`src/rtl/pipelined_divider_pkg.sv`:
```
// Shared constants for the pipelined restoring divider.
//   DVD_W : dividend width (N+M)
//   Q_W   : quotient width, also the pipeline depth (M)
//   R_W   : divisor / remainder width (N)
//   Q_SAT : quotient value reported on divide-by-zero or overflow
package pipelined_divider_pkg;
  localparam int Q_W   = 7;
  localparam int R_W   = 4;
  localparam int DVD_W = R_W + Q_W;
  localparam logic [Q_W-1:0] Q_SAT = '1;
endpackage

```
`src/rtl/pipelined_divider_if.sv`:
```
// Operand / result bundle of the pipelined divider.
// Handshake: en qualifies dividend/divisor on the rising clk edge; there is
// no ready, every qualified operand pair is accepted. rdy is high for exactly
// one cycle per result; quotient/remainder/div_zero/ovf hold while rdy=0.
//   master : drives en, dividend, divisor; observes results
//   slave  : the divider itself
interface pipelined_divider_if
  import pipelined_divider_pkg::*;
#(
  parameter int M = Q_W,
  parameter int N = R_W
) ();
  logic         en;
  logic [N+M-1:0] dividend;
  logic [N-1:0] divisor;
  logic [M-1:0] quotient;
  logic [N-1:0] remainder;
  logic         rdy;
  logic         div_zero;
  logic         ovf;

  modport master (
    output en, dividend, divisor,
    input  quotient, remainder, rdy, div_zero, ovf
  );

  modport slave (
    input  en, dividend, divisor,
    output quotient, remainder, rdy, div_zero, ovf
  );
endinterface

```
`src/rtl/pipelined_divider_div_stage.sv`:
```
// One restoring-division step plus its pipeline register.
// Ports:
//   clk, rst            : clock, async active-high reset (clears valid)
//   valid_i / valid_o   : stage occupancy
//   rem_i / rem_o       : N-bit partial remainder
//   low_i / low_o       : unconsumed dividend bits, next bit at the MSB
//   divisor_i/divisor_o : divisor travelling with the op
//   quo_i / quo_o       : quotient bits so far, newest at the LSB
//   div_zero_*, ovf_*   : flags, passed through unchanged
module div_stage
  import pipelined_divider_pkg::*;
#(
  parameter int M = Q_W,
  parameter int N = R_W
) (
  input  logic         clk,
  input  logic         rst,
  input  logic         valid_i,
  input  logic [N-1:0] rem_i,
  input  logic [M-1:0] low_i,
  input  logic [N-1:0] divisor_i,
  input  logic [M-1:0] quo_i,
  input  logic         div_zero_i,
  input  logic         ovf_i,
  output logic         valid_o,
  output logic [N-1:0] rem_o,
  output logic [M-1:0] low_o,
  output logic [N-1:0] divisor_o,
  output logic [M-1:0] quo_o,
  output logic         div_zero_o,
  output logic         ovf_o
);
  logic [N:0]   trial;
  logic [N:0]   diff;
  logic         q_bit;
  logic [N-1:0] rem_d;
  logic [M-1:0] low_d;
  logic [M-1:0] quo_d;

  logic         valid_q;
  logic [N-1:0] rem_q;
  logic [M-1:0] low_q;
  logic [N-1:0] divisor_q;
  logic [M-1:0] quo_q;
  logic         div_zero_q;
  logic         ovf_q;

  always_comb begin
    trial = {rem_i, low_i[M-1]};
    diff  = trial - {1'b0, divisor_i};
    q_bit = (trial >= {1'b0, divisor_i});
    // With ovf=0 the difference always fits in N bits; with ovf=1 the
    // truncation is harmless because the result is saturated at the output.
    rem_d = q_bit ? diff[N-1:0] : trial[N-1:0];
    low_d = {low_i[M-2:0], 1'b0};
    quo_d = {quo_i[M-2:0], q_bit};
  end

  // quo_i MSB is always still zero here; diff MSB is never needed.
  logic [1:0] unused_bits;
  assign unused_bits = {quo_i[M-1], diff[N]};

  always_ff @(posedge clk or posedge rst) begin
    if (rst) begin
      valid_q    <= 1'b0;
      rem_q      <= '0;
      low_q      <= '0;
      divisor_q  <= '0;
      quo_q      <= '0;
      div_zero_q <= 1'b0;
      ovf_q      <= 1'b0;
    end else begin
      valid_q <= valid_i;
      if (valid_i) begin
        rem_q      <= rem_d;
        low_q      <= low_d;
        divisor_q  <= divisor_i;
        quo_q      <= quo_d;
        div_zero_q <= div_zero_i;
        ovf_q      <= ovf_i;
      end
    end
  end

  assign valid_o    = valid_q;
  assign rem_o      = rem_q;
  assign low_o      = low_q;
  assign divisor_o  = divisor_q;
  assign quo_o      = quo_q;
  assign div_zero_o = div_zero_q;
  assign ovf_o      = ovf_q;
endmodule

```
`src/rtl/pipelined_divider.sv`:
```
// Fixed-latency, full-throughput unsigned restoring divider.
// An (N+M)-bit dividend and N-bit divisor sampled at edge e (en=1) produce
// an M-bit quotient and N-bit remainder with rdy=1 after edge e+M.
// Ports:
//   clk : rising-edge clock
//   rst : asynchronous active-high reset, flushes all in-flight ops
//   bus : pipelined_divider_if.slave (en, dividend, divisor in;
//         quotient, remainder, rdy, div_zero, ovf out)
module pipelined_divider
  import pipelined_divider_pkg::*;
#(
  parameter int M = Q_W,
  parameter int N = R_W
) (
  input  logic            clk,
  input  logic            rst,
  pipelined_divider_if.slave bus
);
  localparam logic [M-1:0] SAT = {M{1'b1}};

  // Index 0 is the combinational entry point; index k is stage k's register.
  logic         valid_s    [0:M];
  logic [N-1:0] rem_s      [0:M];
  logic [M-1:0] low_s      [0:M];
  logic [N-1:0] dvs_s      [0:M];
  logic [M-1:0] quo_s      [0:M];
  logic         div_zero_s [0:M];
  logic         ovf_s      [0:M];

  assign valid_s[0]    = bus.en;
  assign rem_s[0]      = bus.dividend[N+M-1:M];
  assign low_s[0]      = bus.dividend[M-1:0];
  assign dvs_s[0]      = bus.divisor;
  assign quo_s[0]      = '0;
  assign div_zero_s[0] = (bus.divisor == '0);
  // Quotient needs more than M bits exactly when the top N dividend bits
  // already reach the divisor.
  assign ovf_s[0]      = (bus.divisor != '0) && (bus.dividend[N+M-1:M] >= bus.divisor);

  for (genvar k = 0; k < M; k++) begin : g_stage
    div_stage #(.M(M), .N(N)) u_stage (
      .clk        (clk),
      .rst        (rst),
      .valid_i    (valid_s[k]),
      .rem_i      (rem_s[k]),
      .low_i      (low_s[k]),
      .divisor_i  (dvs_s[k]),
      .quo_i      (quo_s[k]),
      .div_zero_i (div_zero_s[k]),
      .ovf_i      (ovf_s[k]),
      .valid_o    (valid_s[k+1]),
      .rem_o      (rem_s[k+1]),
      .low_o      (low_s[k+1]),
      .divisor_o  (dvs_s[k+1]),
      .quo_o      (quo_s[k+1]),
      .div_zero_o (div_zero_s[k+1]),
      .ovf_o      (ovf_s[k+1])
    );
  end

  // The last stage has consumed every dividend bit and no longer needs the divisor.
  logic [M+N-1:0] unused_tail;
  assign unused_tail = {low_s[M], dvs_s[M]};

  logic [M-1:0] quotient_d,  quotient_q;
  logic [N-1:0] remainder_d, remainder_q;
  logic         div_zero_d,  div_zero_q;
  logic         ovf_d,       ovf_q;
  logic         rdy_q;

  always_comb begin
    quotient_d  = quo_s[M];
    remainder_d = rem_s[M];
    div_zero_d  = 1'b0;
    ovf_d       = 1'b0;
    if (div_zero_s[M]) begin
      quotient_d  = SAT;
      remainder_d = '0;
      div_zero_d  = 1'b1;
    end else if (ovf_s[M]) begin
      quotient_d  = SAT;
      remainder_d = '0;
      ovf_d       = 1'b1;
    end
  end

  always_ff @(posedge clk or posedge rst) begin
    if (rst) begin
      rdy_q       <= 1'b0;
      quotient_q  <= '0;
      remainder_q <= '0;
      div_zero_q  <= 1'b0;
      ovf_q       <= 1'b0;
    end else begin
      rdy_q <= valid_s[M];
      // Results only change on a valid op; bubbles leave them holding.
      if (valid_s[M]) begin
        quotient_q  <= quotient_d;
        remainder_q <= remainder_d;
        div_zero_q  <= div_zero_d;
        ovf_q       <= ovf_d;
      end
    end
  end

  assign bus.rdy       = rdy_q;
  assign bus.quotient  = quotient_q;
  assign bus.remainder = remainder_q;
  assign bus.div_zero  = div_zero_q;
  assign bus.ovf       = ovf_q;
endmodule
```
`src/flat_wrapper.sv`:
```
// flat-port wrapper written by rule: the top's interface ports become plain ports
module pipelined_divider_flat import pipelined_divider_pkg::*;
#(
  parameter int M = Q_W,
  parameter int N = R_W
)
  (clk, rst, bus_en, bus_dividend, bus_divisor, bus_quotient, bus_remainder, bus_rdy, bus_div_zero, bus_ovf);
  pipelined_divider_if #(.M(M), .N(N)) bus_i ();
  input  logic clk;
  input  logic rst;
  input wire logic [$bits(bus_i.en)-1:0] bus_en;
  input wire logic [$bits(bus_i.dividend)-1:0] bus_dividend;
  input wire logic [$bits(bus_i.divisor)-1:0] bus_divisor;
  output wire logic [$bits(bus_i.quotient)-1:0] bus_quotient;
  output wire logic [$bits(bus_i.remainder)-1:0] bus_remainder;
  output wire logic [$bits(bus_i.rdy)-1:0] bus_rdy;
  output wire logic [$bits(bus_i.div_zero)-1:0] bus_div_zero;
  output wire logic [$bits(bus_i.ovf)-1:0] bus_ovf;
  assign bus_i.en = bus_en;
  assign bus_i.dividend = bus_dividend;
  assign bus_i.divisor = bus_divisor;
  assign bus_quotient = bus_i.quotient;
  assign bus_remainder = bus_i.remainder;
  assign bus_rdy = bus_i.rdy;
  assign bus_div_zero = bus_i.div_zero;
  assign bus_ovf = bus_i.ovf;
  pipelined_divider #(.M(M), .N(N)) u_core (.clk(clk), .rst(rst), .bus(bus_i));
endmodule
```
`config.mk`:
```
export PLATFORM = ihp-sg13g2
export DESIGN_NAME = pipelined_divider_flat
export DESIGN_NICKNAME = d
export VERILOG_FILES = /design/src/rtl/pipelined_divider_pkg.sv /design/src/rtl/pipelined_divider_if.sv /design/src/rtl/pipelined_divider_div_stage.sv /design/src/rtl/pipelined_divider.sv /design/src/flat_wrapper.sv
export SDC_FILE = /design/constraint.sdc
export NUM_CORES = 1
export LEC_CHECK = 0
export ABC_AREA = 1
export CORE_AREA = 17 17 152 208
export DETAILED_ROUTE_END_ITERATION = 6
export DIE_AREA = 0 0 169 225
export DONT_BUFFER_PORTS = 1
export HOLD_SLACK_MARGIN = 0.05
export PLACE_DENSITY = 0.78
export SLEW_MARGIN = 20
export SYNTH_ARGS = -nofsm -noshare
export SYNTH_HDL_FRONTEND = slang
export SYNTH_HIERARCHICAL = 1
export SYNTH_SLANG_ARGS = --single-unit
```
`constraint.sdc`:
```
create_clock -name clk -period 2.3 [get_ports clk]
set_input_delay 0.46 -clock clk [delete_from_list [all_inputs] [get_ports clk]]
set_output_delay 0.46 -clock clk [all_outputs]
set_load 0.03 [all_outputs]
```
==> results of run 1 <==
-- per-stage QoR --
step                      power [mW]  utilization [%]  area, µm²  cells  hold slack [ns]
after floorplan                5.329                -      11740    647           0.1955
after global placement         5.514            45.79      11630    657           0.2519
after detailed placement       5.600            45.79      11630    657           0.2518
after CTS                      8.539            51.89      13180    714           0.1257
after global routing           8.864            51.89      13180    714           0.1211
final                          8.494            51.89      13180    714           0.1349
-- path summary, 6_finish.rpt --
kind,startpoint,end,slack (ns),depth (start not counted)
worst min-delay path,bus_en,u_core/g_stage[0].u_stage/valid_o,0.13,0
worst min register to register,u_core/g_stage[4].u_stage/valid_o,u_core/g_stage[5].u_stage/valid_o,0.25,0
worst max register to register,u_core/g_stage[1].u_stage/rem_o[0],u_core/g_stage[2].u_stage/rem_o[2],1.22,12
max in group asynchronous,rst,u_core/g_stage[4].u_stage/rem_o[2],1.50,3
min in group asynchronous,rst,u_core/g_stage[0].u_stage/ovf_o,0.31,1
worst max-delay path,u_core/bus.remainder[0],bus_remainder[0],1.21,0
-- state kept, by name (all words and copies together) (netlist names), 7 cells and up --
name / flops
u_core/bus.quotient: 7
u_core/g_stage.u_stage/div_zero_o: 7
u_core/g_stage.u_stage/divisor_o: 24
u_core/g_stage.u_stage/low_o: 21
u_core/g_stage.u_stage/ovf_o: 7
u_core/g_stage.u_stage/quo_o: 28
u_core/g_stage.u_stage/rem_o: 28
u_core/g_stage.u_stage/valid_o: 7
-- power groups by stage --
stage | registers (mW) | logic (mW) | clock network [mW]
detailed placement | 4.41 | 1.19 | 0
CTS | 4.40 | 1.21 | 2.93
floorplan | 4.30 | 1.03 | 0
global route | 4.45 | 1.35 | 3.06
global placement | 4.39 | 1.13 | 0
finish | 4.38 | 1.21 | 2.90
-- per-layer routing --
layer   track usage, %  vias to the layer above  routed length (µm)
Metal5               0                        -                   7
Metal4               0                        2                 483
Metal3           7.405                      101                5437
Metal2           17.29                     1839               10020
Metal1               -                     2335                   -
-- layout make-up --
class | instances | area (µm²) | area share, %
Timing Repair Buffer | 32 | 232.2 | 1.762
Clock buffer | 49 | 1504 | 11.41
Inverter | 91 | 538.9 | 4.089
Multi-Input combinational cell | 398 | 4199 | 31.86
Sequential cell | 136 | 6662 | 50.55
Clock inverter | 8 | 43.55 | 0.3304
==> metrics, run 1 <==
First DRT Iteration DRCs 189; Initial Utilization 46.24%; Worst Setup End Kind primary output; Ys Warns 11; CTS tree built; Clock Latency Late Sink 0.37 ns; Sw Pwr 1.866 mW; CTS Hold Bufs 0; Slew @ Worst Pin 0.2406 ns; CP max FO 2; I/O pin cnt 32; DP Worst Slack 1.056 ns; DP HPWL 11730 µm; CORE AREA 25400 µm²; cts repair resizes 0; setup_tns 0 ns; failing checks max-fanout violations; ant diodes 0; antenna violations before repair 0; drt pass-1 iters 4; startpoint types flop; critical path arrival 0.63 ns; tapcell count 0; largest net degree at the start of global routing 24; Hold WC Path Type in -> reg; Switching Share 21.97%; RSZ-0062 raised after global routing false; Clock Path Buffers 3; mapped cell area 11740 µm²; worst setup margin 1.208 ns; CP required 1.84 ns; fill cell count 1310; Int Power 6.627 mW; cells after synthesis 647; vias per cell 5.990; NumNets Final 726; Post-CTS Setup Repair Bufs 0; VDD IR max 8.024 mV; commonest non-fill, non-tap cell in the layout dfrbpq_1; first-pass GRT wire length 26410 µm; Area Overhead vs Synth 12.22%; period utilisation layout 47.49%; Max-cap violations 0; total number of vias 4277; DRC 0; total congestion overflow 0; syn_nets 665; Synth Area per Inst 18.15 µm²; Worst Skew 0.01765 ns; WS Path Type reg -> out; Clk pwr share 34.2%; IO buf count 0; Leak 875.9 nW; CTS clk-pin slew, worst paths 0.02 ns; share of cells above drive strength 1 19.05%; clk sinks 136; Die Ht 225 µm; PD cells 644.5 nW/µm²; Pins Over Slew Limit 0; H-tree levels 5; Root Driver buf_8; most frequent cells in the layout 136 x dfrbpq_1, 77 x inv_1, 63 x nand2_1; Fin. Hold Viols 0; die area 38030 µm²; status finished with violations; Final ANT Viol Nets 0; Combinational Power Share 14.2%; vias in the first global route 4072; Period minus WS final 1.092 ns; Final Setup Violations 0; Global Route Usage Sum 5.896%; power share of the sequential group 51.6%; die width 169 µm; max-fanout violation count 1; Total Wirelength 15950 µm; drt wl/cell 22.33 µm; Rows 50; worst rel slew slack 90.40%; gpl congestion 0.4888; Num CTS Buffers 49; FMAX 915.6 MHz
Power figures use the tool's default switching activity.
==> inputs of run 2 (changes only) <==
--- a/config.mk
+++ b/config.mk
@@ -5,10 +5,10 @@
 export SDC_FILE = /design/constraint.sdc
 export NUM_CORES = 1
 export LEC_CHECK = 0
-export ABC_AREA = 1
-export CORE_AREA = 17 17 152 208
+export ABC_AREA = 0
+export CORE_AREA = 17 17 159 218
 export DETAILED_ROUTE_END_ITERATION = 6
-export DIE_AREA = 0 0 169 225
+export DIE_AREA = 0 0 176 235
 export DONT_BUFFER_PORTS = 1
 export HOLD_SLACK_MARGIN = 0.05
 export PLACE_DENSITY = 0.78
==> constraint.sdc (replaced) <==
create_clock -name clk -period 1 [get_ports clk]
set_input_delay 0.2 -clock clk [delete_from_list [all_inputs] [get_ports clk]]
set_output_delay 0.2 -clock clk [all_outputs]
set_load 0.03 [all_outputs]
==> run 2 against run 1 <==
  * The flow finishes with violations (max-fanout violations, negative setup slack)
  * Power grew to 2.5 times the previous value
  * Clock power grew 130%
  * Die area increased by 8.8%
  * Final cell count is 12% higher
  * Synthesized cell count grew 2.9%
  * Combinational power rose to 3.5 times the previous value
  * Sequential power grew 140%
  * Worst hold slack worse by 0.072 ns
  * Utilization rose by 2.5 points
  * Register-to-register slack got worse by 1.2 ns
  * Via count is 24% higher
  * Critical endpoint is now u_core/g_stage[0].u_stage/rem_o[2]
==> metrics, run 2 <==
largest net degree at the start of global routing 17 (-29%); Ys Warns 11 (unchanged); I/O pin cnt 32 (unchanged); IO buf count 0 (unchanged); CTS clk-pin slew, worst paths 0.02 ns (about the same); final instance area 15130 µm² (+15%); VDD IR max 26.23 mV (+230%); ant diodes 0 (unchanged); DP HPWL 15610 µm (+33%); CP top delay family buffers and inverters; Worst Setup End Kind flop; Buf+Inv Stages, Crit Path 3; tapcell count 0 (unchanged); cells after synthesis 666 (+2.9%); H-tree levels 5 (unchanged); critical path depth in cells 6 (+6); status finished with violations; Root Driver buf_8; Rows 52 (+4.0%); CP max FO 8 (+6); Num CTS Buffers 49 (unchanged); routed wl Metal4 1435 µm (+200%); hold path cells 3 (+3); drt pass-1 iters 4 (unchanged); FF-to-FF path depth 5 (-7); gpl congestion 0.5113 (+4.6%); Fin. Hold Viols 0 (unchanged); clk sinks 136 (unchanged); Max-cap violations 0 (unchanged); critical path's largest stage delay 0.35 ns; Slew @ Worst Pin 0.2722 ns (+0.03155 ns); antenna violations before repair 0 (unchanged); vias per cell 6.620 (+11%); Initial Utilization 46.17% (-0.069 points); syn_nets 684 (+2.9%); PD cells 1418 nW/µm² (+120%); Slowest-stage cell, CP dlygate4sd3_1; fill cell count 1371 (+4.7%); DRC 0 (unchanged); reg-to-reg slack, setup 0.01 ns (-1.21 ns); period utilisation layout 100.4%; Pins Over Slew Limit 0 (unchanged); Clock Path Buffers 3 (unchanged); hold path start bus_en; failing checks max-fanout violations, negative setup slack; Area Overhead vs Synth 17.75%; most frequent cells in the layout 116 x dfrbpq_1, 94 x mux2_1, 70 x buf_1; Hold EP u_core/g_stage[0].u_stage/rem_o[2]; worst setup margin -0.003666 ns (-1.211 ns); Leak 930.2 nW (+6.2%); RR Endpoint u_core/g_stage[1].u_stage/quo_o[0]; Design Power 21.46 mW (+150%); WS Path Type in -> reg; Clock Latency Late Sink 0.37 ns (about the same); total number of vias 5283 (+24%); Hold WC Path Type in -> reg; total congestion overflow 0 (unchanged); worst rel slew slack 89.15% (-1.3 points); max-fanout violation count 1 (unchanged); First DRT Iteration DRCs 334 (+77%); Final Setup Violations 1 (+1); mapped cell area 12850 µm² (+9.4%); NumNets Final 810 (+12%); die width 176 µm (+4.1%); RR Startpoint u_core/g_stage[0].u_stage/divisor_o[3]; CORE AREA 27830 µm² (+9.6%); drt wl/cell 26.89 µm (+20%); RSZ-0062 raised after global routing true; placed cell areas 13160 µm² (+13%); Layout Utilization 54.36% (+2.5 points); startpoint types primary input; Total Wirelength 21460 µm (+35%); CTS tree built; first-pass GRT wire length 33980 µm (+29%); critical path arrival 1.24 ns (+0.61 ns); Period minus WS final 1.004 ns; CP required 1.24 ns (-0.60 ns); Die Ht 235 µm (+4.4%); vias in the first global route 5053 (+24%); Final ANT Viol Nets 0 (unchanged); share of cells above drive strength 1 20.55% (+1.5 points); CP cell instances dlygate4sd3_1 -> buf_1 -> buf_2 -> nand2b_1 -> nor4_2 -> nand3b_1; Global Route Usage Sum 7.026% (+1.1 points); FMAX 996.3 MHz; Routed Metal2 length 13320 µm (+33%); Metal3 WL 6698 µm (+23%); commonest non-fill, non-tap cell in the layout dfrbpq_1; die area 41360 µm² (+8.8%); Worst Skew 0.01360 ns (-0.004057 ns); Synth Area per Inst 19.29 µm² (+6.3%); WHS 0.06246 ns (-0.07241 ns)
==> run 2: how the worst max path moves through the flow <==
stage	startpoint	to
finish	bus_en	u_core/g_stage[0].u_stage/rem_o[2]
global route	bus_en	u_core/g_stage[0].u_stage/rem_o[2]
CTS	u_core/g_stage[0].u_stage/rem_o[1]	u_core/g_stage[1].u_stage/quo_o[0]
detailed placement	u_core/g_stage[1].u_stage/rem_o[1]	u_core/g_stage[2].u_stage/rem_o[2]
global placement	u_core/g_stage[4].u_stage/rem_o[0]	u_core/g_stage[5].u_stage/quo_o[0]
floorplan	u_core/g_stage[0].u_stage/rem_o[1]	u_core/g_stage[1].u_stage/rem_o[2]
==> run 2: report_power, final <==
part	switching [mW]	internal, mW
combinational	2.06	2.17
clock	1.99	4.76
sequential	0.969	9.51
total	5.02	16.4
==> run 2: timing repair <==
action | in CTS | in global routing
resized for setup | 0 | 37
pin swaps | 0 | 11
endpoints found under the setup margin | 2 | 25
hold endpoints to repair | 23 | 0
setup buffers | 1 | 9
hold buffers | 14 | 0
==> run 2: metal layers <==
metal	part of all wire, %	track usage (%)
Metal2	62	21.44
Metal3	31	7.834
Metal4	6.7	0.5222
Metal5	0	0
==> run 2: final cells by class <==
class,instances,area [µm²],area share (%)
Multi-Input combinational cell,456,5657,37.39
Clock inverter,8,43.55,0.2878
Inverter,51,283.0,1.871
Timing Repair Buffer,98,943.5,6.236
Clock buffer,49,1504,9.941
Sequential cell,136,6699,44.27
==> run 2: per-stage QoR <==
| step | TNS, ns | setup WS [ns] | std cells |
|---|---|---|---|
| after floorplan | 0 | 0.1346 | 666 |
| after global placement | 0 | 0.07130 | 714 |
| after detailed placement | -0.004530 | -0.002614 | 715 |
| after CTS | 0 | 0.002787 | 787 |
| after global routing | -0.1527 | -0.03907 | 798 |
| final | -0.003666 | -0.003666 | 798 |
==> run 2: worst reg2reg max path: stages (launching register included) <==
cell	delay, ns
dfrbpq_1	0.22
inv_1	0.06
nor3_1	0.24
a21o_2	0.18
nor3_2	0.05
a21o_1	0.12
==> inputs of run 3 (changes only) <==
--- a/config.mk
+++ b/config.mk
@@ -6,12 +6,13 @@
 export NUM_CORES = 1
 export LEC_CHECK = 0
 export ABC_AREA = 0
-export CORE_AREA = 17 17 159 218
+export CORE_AREA = 17 17 158 217
+export CTS_BUF_LIST = sg13g2_buf_8
 export DETAILED_ROUTE_END_ITERATION = 6
-export DIE_AREA = 0 0 176 235
+export DIE_AREA = 0 0 175 234
 export DONT_BUFFER_PORTS = 1
-export HOLD_SLACK_MARGIN = 0.05
-export PLACE_DENSITY = 0.78
+export HOLD_SLACK_MARGIN = 0.15
+export PLACE_DENSITY = 0.79
 export SLEW_MARGIN = 20
 export SYNTH_ARGS = -nofsm -noshare
 export SYNTH_HDL_FRONTEND = slang
==> run 3 against run 2 <==
  * The flow finishes with violations (max-fanout violations)
  * Utilization down 0.44 points
  * Worst hold slack gained 0.083 ns
  * Combinational power about the same
  * Clock skew decreased by 0.0010 ns
  * Die area down 0.99%
  * First-iteration DRC count decreased by 6.0%
  * Final cell count up 2.6%
  * Sequential cell count unchanged
  * Clock-buffer cell count did not move
  * Setup slack gained 0.015 ns
  * Highest routed layer unchanged
==> metrics, run 3 (synthesis results as in run 2) <==
clk sinks 136 (unchanged); Worst Skew 0.01258 ns (-0.001021 ns); First DRT Iteration DRCs 314 (-6.0%); max-fanout violation count 1 (unchanged); Area Overhead vs Synth 16.00%; largest net degree at the start of global routing 18 (+1); NumNets Final 831 (+2.6%); VDD IR max 14.26 mV (-46%); WS Path Type in -> reg; H-tree levels 5 (unchanged); Worst Setup End Kind flop; total number of vias 5047 (-4.5%); Routed Metal2 length 12880 µm (-3.3%); Slew @ Worst Pin 0.2300 ns (-0.04213 ns); Fin. Hold Viols 0 (unchanged); die width 175 µm (-0.57%); first-pass GRT wire length 32230 µm (-5.1%); Hold WC Path Type in -> reg; reg-to-reg slack, setup 0.04 ns (+0.03 ns); CP required 1.16 ns (-0.08 ns); failing checks max-fanout violations; CTS tree built; WHS 0.1451 ns (+0.08261 ns); status finished with violations; IO buf count 0 (unchanged); Initial Utilization 46.48% (+0.32 points); fill cell count 1415 (+3.2%); drt wl/cell 24.62 µm (-8.4%); FMAX 1011 MHz (+1.5%); Metal3 WL 6476 µm (-3.3%); commonest non-fill, non-tap cell in the layout dfrbpq_1; DP HPWL 14480 µm (-7.2%); total congestion overflow 0 (unchanged); Total Wirelength 20160 µm (-6.0%); Num CTS Buffers 49 (unchanged); die area 40950 µm² (-0.99%); Max-cap violations 0 (unchanged); most frequent cells in the layout 122 x dfrbpq_1, 94 x mux2_1, 80 x buf_1; Global Route Usage Sum 6.679% (-0.35 points); vias in the first global route 4898 (-3.1%); Rows 52 (unchanged); Die Ht 234 µm (-0.43%); PD cells 1339 nW/µm² (-5.6%); Clock Path Buffers 3 (unchanged); CP max FO 8 (unchanged); worst rel slew slack 90.83% (+1.7 points); Pins Over Slew Limit 0 (unchanged); setup_tns 0 ns (+0.003666 ns); vias per cell 6.162 (-6.9%); Final Setup Violations 0 (-1); startpoint types primary input; Root Driver buf_8; RSZ-0062 raised after global routing true; Clock Latency Late Sink 0.30 ns (-0.07 ns); Period minus WS final 0.9891 ns (-0.01460 ns); DRC 0 (unchanged); routed wl Metal4 805 µm (-44%); share of cells above drive strength 1 18.93% (-1.6 points); drt pass-1 iters 5 (+1); period utilisation layout 98.91% (-1.5 points); CTS clk-pin slew, worst paths 0.02 ns (about the same); CORE AREA 27640 µm² (-0.68%); antenna violations before repair 0 (unchanged); critical path arrival 1.15 ns (-0.09 ns); Final ANT Viol Nets 0 (unchanged); I/O pin cnt 32 (unchanged); gpl congestion 0.5065 (-0.94%); ant diodes 0 (unchanged); Leak 914.6 nW (-1.7%); tapcell count 0 (unchanged)
==> run 3: cell types whose count changed in the layout (fill, tap and decap cells not counted), moves of 4 or more <==
cell           before  now
buf_2              10   15
buf_1              70   80
dlygate4sd3_1      14   20
dfrbpq_1          116  122
buf_8              36   51
nor3_1             17   21
dfrbpq_2           20   14
buf_16             17    0
nor3_2              5    1
==> run 3: stage by stage <==
| stage | utilization, % | worst slack, ns | total power, mW | instances | instance area (µm²) |
|---|---|---|---|---|---|
| 2_1_floorplan | - | 0.1346 | 13.41 | 666 | 12850 |
| 3_5_place_dp | 47.81 | 0.02217 | 14.43 | 731 | 13220 |
| 6_report | 53.92 | 0.01093 | 19.95 | 819 | 14910 |
| 3_3_place_gp | 47.81 | 0.02465 | 14.27 | 731 | 13220 |
| 5_1_grt | 53.92 | -0.01490 | 20.86 | 819 | 14910 |
| 4_1_cts | 53.30 | 0.002367 | 19.87 | 808 | 14730 |
==> run 3: critical path, stage by stage <==
cell and delay [ns]:
dlygate4sd3_1 0.43, buf_8 0.12, buf_4 0.10, and2_1 0.11, a22oi_1 0.09, nand3b_1 0.11
==> run 3: repair_timing <==
action,in CTS,in global routing
setup buffers,1,8
hold buffers,19,1
hold endpoints to repair,31,6
endpoints found under the setup margin,1,32
cloned,0,0
pin swaps,1,16
gates resized for setup,0,29
==> run 3: routing by layer <==
metal	track usage, %	up-vias	part of all wire [%]
Metal5	0	-	0
Metal4	0.09911	0	4.0
Metal3	7.880	112	32
Metal2	20.26	2181	64
Metal1	-	2754	-
==> run 3: layout make-up <==
class / instances / area [µm²] / area share (%)
clock buffers: 49 / 1156 / 7.754
clock inverters: 8 / 43.55 / 0.2921
inverters: 51 / 283.0 / 1.899
multi-input cells: 456 / 5616 / 37.67
flip-flops and latches: 136 / 6688 / 44.87
repair buffers: 119 / 1119 / 7.511
==> run 3: worst paths after layout <==
check / end / start / depth (start not counted)
setup / recovery: u_core/g_stage[0].u_stage/rem_o[2] / bus_en / 6
min in group asynchronous: u_core/bus.rdy / rst / 1
max in group asynchronous: u_core/g_stage[5].u_stage/rem_o[1] / rst / 3
hold / removal: u_core/g_stage[0].u_stage/rem_o[3] / bus_en / 3
setup reg to reg: u_core/g_stage[2].u_stage/rem_o[2] / u_core/g_stage[1].u_stage/rem_o[0] / 6
hold reg to reg: u_core/g_stage[1].u_stage/valid_o / u_core/g_stage[0].u_stage/valid_o / 0
==> run 3: power breakdown <==
part | internal [mW] | switching (mW) | total, mW
clock | 3.60 | 1.73 | 5.33
combinational | 2.23 | 2.01 | 4.24
sequential | 9.49 | 0.907 | 10.4
